[config.mk]
export PLATFORM = ihp-sg13g2
export DESIGN_NAME = uart_tx_param
export DESIGN_NICKNAME = d
export VERILOG_FILES = /design/src/rtl/uart_tx_param.sv
export SDC_FILE = /design/constraint.sdc
export NUM_CORES = 1
export LEC_CHECK = 0
export BUFFER_PORTS_ARGS = -buffer_cell sg13g2_buf_2
export CAP_MARGIN = 20
export CORE_MARGIN = 20
export CORE_UTILIZATION = 40
export CTS_CLUSTER_DIAMETER = 50
export DETAILED_ROUTE_END_ITERATION = 8
export GPL_TIMING_DRIVEN = 0
export PLACE_DENSITY = 0.64
export SLEW_MARGIN = 20
export SYNTH_ARGS = -nofsm -noshare
export SYNTH_HDL_FRONTEND = slang
export SYNTH_SLANG_ARGS = --single-unit
[constraint.sdc]
create_clock -name sclk -period 1.5 [get_ports sclk]
set_input_delay 0.3 -clock sclk [delete_from_list [all_inputs] [get_ports sclk]]
set_output_delay 0.3 -clock sclk [all_outputs]
set_load 0.05 [all_outputs]
[src/rtl/uart_tx_param.sv]
// uart_tx_param: parametrised UART transmitter with internal baud timing and valid/ready input
module uart_tx_param #(
  parameter int BAUD_DIV  = 5208,
  parameter int DATA_BITS = 8,
  parameter int PARITY    = 0,
  parameter int STOP_BITS = 1
) (
  input  logic                 sclk,
  input  logic                 rst_n,
  input  logic                 tx_valid,
  input  logic [DATA_BITS-1:0] tx_data,
  output logic                 tx_ready,
  output logic                 tx_busy,
  output logic                 tx_done,
  output logic                 tx
);
  localparam int BW = (BAUD_DIV < 2) ? 1 : $clog2(BAUD_DIV);
  localparam logic [BW-1:0] BAUD_LAST = BW'(BAUD_DIV - 1);
  localparam logic [3:0] DATA_LAST = 4'(DATA_BITS - 1);
  localparam logic [3:0] STOP_LAST = 4'(STOP_BITS - 1);

  if (BAUD_DIV < 2 || DATA_BITS < 5 || DATA_BITS > 9 || PARITY < 0 || PARITY > 2 ||
      STOP_BITS < 1 || STOP_BITS > 2) begin : g_bad_params
    $fatal(1, "uart_tx_param: illegal parameter combination");
  end

  typedef enum logic [2:0] {S_IDLE, S_START, S_DATA, S_PARITY, S_STOP} state_t;

  state_t               r_state, w_state;
  logic [BW-1:0]        r_baud, w_baud;
  logic [3:0]           r_bit, w_bit;
  logic [DATA_BITS-1:0] r_shift, w_shift;
  logic                 r_par, w_par;
  logic                 r_tx, w_tx;
  logic                 r_done, w_done;
  logic                 w_last;

  assign w_last   = r_baud == BAUD_LAST;
  assign tx_ready = r_state == S_IDLE;
  assign tx_busy  = !tx_ready;
  assign tx_done  = r_done;
  assign tx       = r_tx;

  // state and datapath registers; tx is registered so every bit level lasts whole baud periods
  always_ff @(posedge sclk or negedge rst_n) begin
    if (!rst_n) begin
      r_state <= S_IDLE;
      r_baud  <= '0;
      r_bit   <= '0;
      r_shift <= '0;
      r_par   <= 1'b0;
      r_tx    <= 1'b1;
      r_done  <= 1'b0;
    end else begin
      r_state <= w_state;
      r_baud  <= w_baud;
      r_bit   <= w_bit;
      r_shift <= w_shift;
      r_par   <= w_par;
      r_tx    <= w_tx;
      r_done  <= w_done;
    end
  end

  // next state: each transition loads the level of the following bit into tx at the bit boundary
  always_comb begin
    w_state = r_state;
    w_baud  = w_last ? '0 : r_baud + BW'(1);
    w_bit   = r_bit;
    w_shift = r_shift;
    w_par   = r_par;
    w_tx    = r_tx;
    w_done  = 1'b0;
    case (r_state)
      S_IDLE: begin
        w_baud = '0;
        if (tx_valid) begin
          w_state = S_START;
          w_shift = tx_data;
          w_par   = (^tx_data) ^ (PARITY == 1);
          w_tx    = 1'b0;
        end
      end
      S_START: if (w_last) begin
        w_state = S_DATA;
        w_tx    = r_shift[0];
        w_bit   = '0;
      end
      S_DATA: if (w_last) begin
        w_shift = r_shift >> 1;
        w_tx    = r_shift[1];
        w_bit   = r_bit + 4'd1;
        if (r_bit == DATA_LAST) begin
          w_state = (PARITY != 0) ? S_PARITY : S_STOP;
          w_tx    = (PARITY != 0) ? r_par : 1'b1;
          w_bit   = '0;
        end
      end
      S_PARITY: if (w_last) begin
        w_state = S_STOP;
        w_tx    = 1'b1;
      end
      S_STOP: if (w_last) begin
        w_bit = r_bit + 4'd1;
        if (r_bit == STOP_LAST) begin
          w_state = S_IDLE;
          w_done  = 1'b1;
          w_bit   = '0;
        end
      end
      default: w_state = S_IDLE;
    endcase
  end
endmodule

[ihp-sg13g2_excerpts/config.mk]
# Some lines of ihp-sg13g2/config.mk
# A value set with ?= is a default, which the design's own settings replace.
export DONT_USE_CELLS += \
sg13g2_lgcp_1 \
sg13g2_sighold \
sg13g2_slgcp_1 \
sg13g2_dfrbp_2
export MIN_ROUTING_LAYER    ?= Metal2
export MAX_ROUTING_LAYER    ?= Metal5
[ihp-sg13g2_excerpts/tech.lef]
# Some lines of ihp-sg13g2/lef/sg13g2_tech.lef
LAYER Metal2
  TYPE ROUTING ;
  DIRECTION VERTICAL ;
  PITCH 0.48 ;
  WIDTH 0.20 ;
END Metal2
LAYER Metal3
  TYPE ROUTING ;
  DIRECTION HORIZONTAL ;
  PITCH 0.42 ;
  WIDTH 0.20 ;
END Metal3
LAYER Metal4
  TYPE ROUTING ;
  DIRECTION VERTICAL ;
  PITCH 0.48 ;
  WIDTH 0.20 ;
END Metal4
LAYER Metal5
  TYPE ROUTING ;
  DIRECTION HORIZONTAL ;
  PITCH 0.42 ;
  WIDTH 0.20 ;
END Metal5
# Some lines of ihp-sg13g2/lef/sg13g2_stdcell.lef
SITE CoreSite
  CLASS CORE ;
  SIZE 0.48 BY 3.78 ;
END CoreSite
[ihp-sg13g2_excerpts/setRC.tcl]
# Some lines of ihp-sg13g2/setRC.tcl
# Resistance in kohm and capacitance in pF, per um of wire. Final timing uses extracted values instead.
set_layer_rc -layer Metal2 -resistance 2.53519E-03 -capacitance 1.69121E-04
set_layer_rc -layer Metal3 -resistance 1.54329E-03 -capacitance 1.82832E-04
set_layer_rc -layer Metal4 -resistance 6.31424E-04 -capacitance 1.66454E-04
set_layer_rc -layer Metal5 -resistance 6.84051E-04 -capacitance 8.57431E-05
set_wire_rc -signal -resistance 2.07259E-03 -capacitance 1.73072E-04
set_wire_rc -clock -resistance 2.48603E-03 -capacitance 1.44812E-04
[ihp-sg13g2_excerpts/cells.lib]
/* Excerpt of the cell library that the flow read, with its values unchanged. Cells: for some kinds
   of gate, the type with the most total area after synthesis. It also covers part of the worst
   setup path after synthesis. Delay tables are given for some arcs of that path. The other tables
   are samples, cut to their first index points. Other cells, attributes and tables are omitted. */
/* ihp-sg13g2/lib/sg13g2_stdcell_typ_1p20V_25C.lib */
library (sg13g2_stdcell_typ_1p20V_25C) {
  delay_model : table_lookup;
  capacitive_load_unit (1,pf);
  leakage_power_unit : "1pW";
  time_unit : "1ns";
  voltage_unit : "1V";
  input_threshold_pct_fall : 50;
  input_threshold_pct_rise : 50;
  nom_temperature : 25;
  nom_voltage : 1.2;
  output_threshold_pct_fall : 50;
  output_threshold_pct_rise : 50;
  slew_lower_threshold_pct_fall : 20;
  slew_lower_threshold_pct_rise : 20;
  slew_upper_threshold_pct_fall : 80;
  slew_upper_threshold_pct_rise : 80;
  operating_conditions (sg13g2_stdcell_typ_1p20V_25C) {
    process : 1;
    temperature : 25;
    voltage : 1.2;
  }
  power_lut_template (POWER_7x7ds1) {
    variable_1 : input_transition_time;
    variable_2 : total_output_net_capacitance;
  }
  lu_table_template (TIMING_DELAY_7x7ds1) {
    variable_1 : input_net_transition;
    variable_2 : total_output_net_capacitance;
  }
  power_lut_template (passive_POWER_7x1ds1) {
    variable_1 : input_transition_time;
  }
  cell (sg13g2_a221oi_1) {
    area : 14.5152;
    cell_leakage_power : 157.856;
    pin (Y) {
      direction : "output";
      function : "!((A1*A2)+(B1*B2)+C1)";
      max_capacitance : 0.3;
    }
    pin (A1) {
      direction : "input";
      capacitance : 0.00296655;
      rise_capacitance : 0.00294125;
      fall_capacitance : 0.00299185;
    }
    pin (A2) {
      direction : "input";
      capacitance : 0.00300247;
      rise_capacitance : 0.00305076;
      fall_capacitance : 0.00295419;
    }
    pin (B1) {
      direction : "input";
      capacitance : 0.00292453;
      rise_capacitance : 0.00291621;
      fall_capacitance : 0.00293285;
    }
    pin (B2) {
      direction : "input";
      capacitance : 0.00302059;
      rise_capacitance : 0.00308525;
      fall_capacitance : 0.00295594;
    }
    pin (C1) {
      direction : "input";
      capacitance : 0.0028559;
      rise_capacitance : 0.00293337;
      fall_capacitance : 0.00277843;
    }
  }
  cell (sg13g2_buf_1) {
    area : 7.2576;
    pin (X) {
      direction : "output";
      function : "A";
      max_capacitance : 0.3;
      timing () {
        related_pin : "A";
        timing_sense : positive_unate;
        timing_type : combinational;
        cell_fall (TIMING_DELAY_7x7ds1) {
          index_1 ("0.0186, 0.0966, 0.174, 0.3294, 0.6408, 1.263, 2.5074");
          index_2 ("0.001, 0.0234, 0.039, 0.0648, 0.108, 0.18, 0.3");
          values ( \
            "0.0526983, 0.107891, 0.142774, 0.200168, 0.296146, 0.455843, 0.722237", \
            "0.0854813, 0.142136, 0.177085, 0.234525, 0.330515, 0.491617, 0.756459", \
            "0.105421, 0.163464, 0.198522, 0.256115, 0.352066, 0.511884, 0.778005", \
            "0.132725, 0.194589, 0.229552, 0.287209, 0.383192, 0.54323, 0.809102", \
            "0.16867, 0.237272, 0.27227, 0.32979, 0.425438, 0.585066, 0.851331", \
            "0.212305, 0.292907, 0.329177, 0.387075, 0.482603, 0.641712, 0.908017", \
            "0.262584, 0.362418, 0.402889, 0.463657, 0.559591, 0.719389, 0.985341" \
          );
        }
      }
    }
    pin (A) {
      direction : "input";
      capacitance : 0.00226339;
      rise_capacitance : 0.00229273;
      fall_capacitance : 0.00223405;
    }
  }
  cell (sg13g2_dfrbpq_1) {
    area : 48.9888;
    cell_leakage_power : 510.516;
    pin (Q) {
      direction : "output";
      function : "IQ";
      max_capacitance : 0.3;
      timing () {
        related_pin : "CLK";
        timing_sense : non_unate;
        timing_type : rising_edge;
        cell_fall (TIMING_DELAY_7x7ds1) {
          index_1 ("0.0186, 0.0966, 0.174, 0.3294, 0.6408, 1.263, 2.5074");
          index_2 ("0.001, 0.0234, 0.039, 0.0648, 0.108, 0.18, 0.3");
          values ( \
            "0.154285, 0.209118, 0.243731, 0.300859, 0.396453, 0.555453, 0.820278", \
            "0.191894, 0.246853, 0.281603, 0.338701, 0.434144, 0.593605, 0.857955", \
            "0.217177, 0.272107, 0.306819, 0.363899, 0.459339, 0.618299, 0.883161", \
            "0.253708, 0.308658, 0.343414, 0.400468, 0.495945, 0.654813, 0.919667", \
            "0.304544, 0.359502, 0.394272, 0.451322, 0.546755, 0.705678, 0.97054", \
            "0.373717, 0.428682, 0.463415, 0.520528, 0.615938, 0.774976, 1.03977", \
            "0.460282, 0.51517, 0.549932, 0.607023, 0.702482, 0.861511, 1.12629" \
          );
        }
      }
    }
    pin (CLK) {
      direction : "input";
      capacitance : 0.00276968;
      rise_capacitance : 0.00296935;
      fall_capacitance : 0.00253673;
      internal_power () {
        rise_power (passive_POWER_7x1ds1) {
          index_1 ("0.0186, 0.0966");
          values ( \
            "0.0110468, 0.0106605" \
          );
        }
      }
    }
    pin (D) {
      direction : "input";
      capacitance : 0.00141962;
      rise_capacitance : 0.00140953;
      fall_capacitance : 0.00142972;
    }
    pin (RESET_B) {
      direction : "input";
      capacitance : 0.00508666;
      rise_capacitance : 0.00509659;
      fall_capacitance : 0.00507838;
    }
    ff (IQ,IQN) {
      clear : "RESET_B'";
      clocked_on : "CLK";
      next_state : "D";
    }
  }
  cell (sg13g2_nor2_1) {
    area : 7.2576;
    cell_leakage_power : 82.9235;
    pin (Y) {
      direction : "output";
      function : "!(A+B)";
      max_capacitance : 0.3;
      internal_power () {
        related_pin : "B";
        rise_power (POWER_7x7ds1) {
          index_1 ("0.0186, 0.0966, 0.174");
          index_2 ("0.001, 0.0234");
          values ( \
            "0.00214703, 0.00254861", \
            "0.00206685, 0.00230515", \
            "0.00221496, 0.00228389" \
          );
        }
      }
    }
    pin (A) {
      direction : "input";
      capacitance : 0.00304068;
      rise_capacitance : 0.00301218;
      fall_capacitance : 0.00306918;
    }
    pin (B) {
      direction : "input";
      capacitance : 0.00291906;
      rise_capacitance : 0.00299277;
      fall_capacitance : 0.00284534;
    }
  }
  cell (sg13g2_nor3_1) {
    area : 9.072;
    pin (Y) {
      direction : "output";
      function : "!(A+B+C)";
      max_capacitance : 0.3;
      timing () {
        related_pin : "A";
        timing_sense : negative_unate;
        timing_type : combinational;
        cell_rise (TIMING_DELAY_7x7ds1) {
          index_1 ("0.0186, 0.0966, 0.174, 0.3294, 0.6408, 1.263, 2.5074");
          index_2 ("0.001, 0.0234, 0.039, 0.0648, 0.108, 0.18, 0.3");
          values ( \
            "0.0767666, 0.275602, 0.412142, 0.637529, 1.01487, 1.64369, 2.69153", \
            "0.10234, 0.302984, 0.439952, 0.666129, 1.04405, 1.67329, 2.72087", \
            "0.117871, 0.324683, 0.461865, 0.68812, 1.06613, 1.6956, 2.74491", \
            "0.138629, 0.36402, 0.503558, 0.730314, 1.10864, 1.73853, 2.78774", \
            "0.162883, 0.429912, 0.579687, 0.813857, 1.19485, 1.82446, 2.87327", \
            "0.189889, 0.530382, 0.701577, 0.958264, 1.3575, 1.99605, 3.04455", \
            "0.23146, 0.67351, 0.885641, 1.18532, 1.63072, 2.31122, 3.38852" \
          );
        }
      }
    }
    pin (A) {
      direction : "input";
      capacitance : 0.00301098;
      rise_capacitance : 0.00297013;
      fall_capacitance : 0.00305182;
    }
    pin (B) {
      direction : "input";
      capacitance : 0.00302226;
      rise_capacitance : 0.00301265;
      fall_capacitance : 0.00303188;
    }
    pin (C) {
      direction : "input";
      capacitance : 0.00289876;
      rise_capacitance : 0.00297618;
      fall_capacitance : 0.00282134;
    }
  }
}
# --- After elaboration in Yosys (flattened, before gate mapping) ---
# Index checks and enable logic that the tools add are counted.
op_classes:
  n_addsub: 2
  reduce_logical: 10
  n_div: 0
  mux: 28
  bitwise: 0
  order_cmp: 0
  n_shift: 0
  n_mul: 0
  n_eq_ne: 13
op_table:
  columns: ["operator", "n"]
  rows:
  - ["$mux W13", 2]
  - ["$mux W3", 7]
  - ["$mux W4", 5]
  - ["$mux W8", 2]
  - ["$pmux W8 S2", 1]
  - ["$pmux W3 S5", 1]
  - ["$ne A2 B2 Y1 const B", 7]
  - ["$add A13 B1 Y13 const B", 1]
  - ["$eq A13 B13 Y1 const B", 1]
  - ["$pmux W4 S3", 1]
  - ["$mux W1", 8]
  - ["$reduce_and A7 Y1", 1]
  - ["$eq A3 B2 Y1 const B", 2]
  - ["$reduce_and A5 Y1", 1]
  - ["$add A4 B1 Y4 const B", 1]
  - ["$eq A4 B3 Y1 const B", 1]
  - ["$logic_not A4 Y1", 1]
  - ["$pmux W1 S4", 1]
  - ["$reduce_and A4 Y1", 1]
  - ["$reduce_bool A4 Y1", 1]
  - ["$eq A3 B1 Y1 const B", 1]
  - ["$eq A3 B3 Y1 const B", 1]
  - ["$logic_not A3 Y1", 1]
  - ["$reduce_and A3 Y1", 1]
  - ["other kinds (3)", 3]
totals:
  wordCells: 59
  regBits: 30
  romBits: 0
  out_inout_bits: 4
  latch_bits: 0
  input_bits: 11
  memories: 0
  mem_bits_rw: 0

# --- Longest topological paths before layout ---
logic_depth:
  depth_word: 4
  depth_mapped: 6
  ltp_nobuf: 5

# --- Worst setup path after synthesis ---
# OpenSTA, ideal clock, no wires.
synth_path:
  kind: "reg-to-reg"
  from: "reg r_state[1]"
  to: "reg r_baud[10]"
  setup_time_ns: 0.124
  arrival_ns: 1.783
  period_less_slack_ns: 1.907
  t_required_ns: 1.376
  slack_ns: -0.407
  path_buffers: 1
  stages_incl_launch_ff: 6
  cell_sequence: "dfrbpq_1 > buf_1 > nor3_1 > inv_1 > nand2_1 > nor2_1"
synth_between:
  elab_chain_len: 2
synth_rtl:
  columns: ["item", "line", "source"]
  rows:
  - ["start, declared", "29", "state_t r_state, w_state;"]
  - ["start signal, assigned", "55", "r_state <= w_state;"]
  - ["$logic_not A3 Y1", null, null]
  - ["net tx_ready", "12", "output logic tx_ready,"]
  - ["$mux W13", "74", "case (r_state)"]
  - ["net w_baud[10]", "30", "logic [BW-1:0] r_baud, w_baud;"]
  - ["end signal, assigned", "56", "r_baud <= w_baud;"]
  - ["end, declared", "30", null]
# The timed path passes the listed nets, and every way through them passes these cells.
# A chain may end at the register's enable or synchronous reset.

# --- Worst setup path in the final report ---
layout_path:
  from: "reg r_state[0]"
  to: "out tx_busy"
layout_between:
  elab_chain_len: 2
layout_rtl:
  columns: ["item", "line", "source"]
  rows:
  - ["$logic_not A3 Y1", "39", "assign tx_ready = r_state == S_IDLE;"]
  - ["$logic_not A1 Y1", "40", "assign tx_busy = !tx_ready;"]
  - ["end, declared", "13", "output logic tx_busy,"]
# Every way passes these cells.

# --- The excerpt's cells in the synthesized netlist ---
synth_cells_by_type:
  columns: ["lib_cell", "n", "area_um2"]
  rows:
  - ["dfrbpq_1", 30, 1469.7]
  - ["nor2_1", 30, 217.7]
  - ["a221oi_1", 9, 130.6]
  - ["nor3_1", 5, 45.4]
  - ["buf_1", 6, 43.5]
  - ["types not in the excerpt (23)", 109, 1043.2]
  - ["all cells", 189, 2950.1]

# --- Slew, load and delay along the worst setup path after synthesis ---
# OpenSTA, ideal clock, no wires.
synth_path_start:
  kind: "reg-to-reg"
  launch_clock_arrival_ns: 0.0000
synth_arcs:
  columns: ["lib_cell", "arc", "edge_in_out", "in_slew_ns", "fanout", "output_load_pF", "arc_delay_ns", "t_out_ns"]
  rows:
  - ["dfrbpq_1", "CLK to Q", "rise to fall", 0.0000, 2, 0.0078, 0.1620, 0.1620]
  - ["buf_1", "A to X", "fall to fall", 0.0340, 10, 0.0288, 0.1266, 0.2886]
  - ["nor3_1", "A to Y", "fall to rise", 0.0958, 10, 0.0770, 0.7726, 1.0611]
  - ["inv_1", "A to Y", "rise to fall", 0.9693, 2, 0.0528, 0.4938, 1.5550]
  - ["nand2_1", "A to Y", "fall to rise", 0.3664, 5, 0.0151, 0.1668, 1.7218]
  - ["nor2_1", "A to Y", "rise to fall", 0.1364, 1, 0.0014, 0.0608, 1.7825]
synth_path_end:
  arrival_ns: 1.7825
  t_required_ns: 1.3759
  slack_ns: -0.4066

==> out/qor.yml <==
drv_slew: 0
postCtsHoldBufs: 0
vias: 1383
fin_nets: 244
grt_overflow_total: 0
path_clk_slew_ns: 0.04
fin_crit_sh: 0.916
start_kind: "register"
fillers: 424
syn_area_sq_um: 2950
viasPerCell: 5.94
antenna_found_initial: 0
metal4_usage: 0
fin_skew_ns: 0.00583
tightest_slew_ns: 0.264
drv_cap: 0
fmax_ghz: 0.728
first_global_vias: 1438
nWellTaps: 0
syn_inst: 189
synth_cell_types: 28
yosys_warnings: 1
grtUsagemetal2: 0.119
io_buffers: 14
initial_core_util: 0.415
end_kind: "output port"
grt_start_max_net_pins: 9
wl_um: 5000
synthFlopType: "dfrbpq_1"
ys_seq_area_frac: 0.498
drtPass1Iterations: 4
busiest_layer: "Metal2"
setup_viol_count_final: 0
hold_violations: 0
htree_levels: 3
rows: 22
cts_tree: "built"
ys_ff_latch: 30
drc_errors: 0
min_path_type: "in -> reg"
use_metal3: 0.0759
io-pin-count: 15
critPathKind: "reg -> out"
peakVddDrop_mv: 4.16
fin_area_sq_um: 3390
die-area_sq_um: 15800
whs_path_depth: 3
cts_made_buffers: 9
post-route-util: 0.477
synth_nets: 200
p_leak_nw: 245
final_antenna_net_count: 0
die_w_um: 126
routedWlPerCell_um: 21.4
cp.arrival_ns: 1.07
rsz0062_at_grt: "no"
r2r_cells: 8
gp_congestion: 0.463
core_sq_um: 7110
powerDensity_nw_per_um2: 434
multi_input_area_sq_um: 1320
diodes: 0
maxSlewHeadroom: 0.895
drt_iter0_markers: 48
clock_sinks: 30
area_growth_pct: 14.8
drive_above_1_share: 0.155
clock-root-buffer: "buf_4"
required_ns: 1.20
status: "completed"
die_h_um: 126
drv_fanout: 0
cts_buffer_depth: 2
post-route-min-period_ns: 1.37
clock_latency_ns: 0.23
cp_max_fo: 8
placed_area_sq_um: 3170
final-seq-area_sq_um: 1470
gr-usage-all-layers: 0.0473
reg2reg_setup_slack_ns: 0.13
syn_avg_cell_area_sq_um: 15.6
dp_hpwl_um: 3690
grt_pass1_wl_um: 8220
## synthesized netlist by cell type (7+ instances only)
| cell type | n | area, sq um |
|---|---|---|
| nand2_1 | 18 | 131 |
| o21ai_1 | 8 | 72.6 |
| nand3_1 | 8 | 72.6 |
| a221oi_1 | 9 | 131 |
| inv_1 | 17 | 92.5 |
| dfrbpq_1 | 30 | 1470 |
| nand4_1 | 7 | 76.2 |
| nor2_1 | 30 | 218 |
| a21oi_1 | 8 | 72.6 |
## logic make-up (layout without fill, tap and decap cells)
group	after synthesis	in the layout	synth area share
compound gates	27	27	0.101
flops	30	30	0.498
buf+inv	26	70	0.0566
xor+xnor	12	12	0.0590
simple gates	94	94	0.285
## cell usage in the layout (no fill, tap or decap), drive strengths merged, types with 2 or more instances in the layout
master,Yosys,routed
xnor2,6,6
nand4,7,7
inv,18,20
o21ai,8,8
xor2,6,6
nand2,18,18
a22oi,2,2
a21oi,8,8
nor3,5,5
nor2,31,31
or4,4,4
dfrbpq,30,30
nor4,7,7
nand3,8,8
nand2b,5,5
or3,2,2
buf,8,50
a221oi,9,9
or2,4,4
## worst paths after layout
check	start	to
min in group asynchronous	rst_n	tx_done$_DFF_PN0_
min reg2reg	r_shift[0]$_DFFE_PN0P_	r_shift[0]$_DFFE_PN0P_
min	tx_data[6]	r_shift[6]$_DFFE_PN0P_
max in group asynchronous	rst_n	r_shift[7]$_DFFE_PN0P_
max reg2reg	r_baud[1]$_DFF_PN0_	r_bit[1]$_DFFE_PN0P_
max	r_state[0]$_DFFE_PN0P_	tx_busy
## metal layers
layer | wire (um) | up-vias
Metal1 | - | 764
Metal3 | 2150 | 19
Metal2 | 2730 | 600
Metal4 | 119 | 0
Metal5 | 0 | -
## cell type report
type                       count  area share
sequential                    30       0.434
timing repair buffer          33      0.0847
multi-input combinational    133       0.390
clock buffer                   9      0.0386
buffer                         8      0.0198
clock inverter                 2     0.00322
inverter                      18      0.0295
## critical path: stages (launching register included)
cell      delay (ns)
dfrbpq_1        0.18
buf_1           0.08
buf_1           0.15
nor3_2          0.13
buf_4           0.14
inv_1           0.06
buf_4           0.11
## what timing repair did
action | in CTS | in global routing
pin swaps | 1 | 2
resized for setup | 3 | 3
endpoints found under the setup margin | 9 | 10
endpoints found under the hold margin | 0 | 0
setup buffers | 4 | 3
## flip-flops by register name, summed over array words and instances, names as in the netlist
| signal | flops |
|---|---|
| r_baud | 13 |
| r_shift | 8 |
| r_bit | 4 |
| r_state | 3 |
| tx | 1 |
| tx_done | 1 |
## power breakdown
group | internal (W) | switching (W)
logic | 0.00000889 | 0.0000138
registers | 0.00103 | 0
clock network | 0.000223 | 0.000191
total | 0.00126 | 0.000205
## per-stage QoR
stage               setup TNS [ns]  setup slack [ns]  power, W  instances  hold WS [ns]
floorplan                        0            0.0799   0.00104        189         0.277
global placement            -0.141           -0.0331   0.00106        203         0.290
detailed placement          -0.155           -0.0350   0.00107        215         0.296
CTS                              0           0.00423   0.00148        230         0.249
global route                     0            0.0259   0.00152        233         0.241
finish                           0             0.126   0.00147        233         0.260
(Power assumes the default switching activity.)
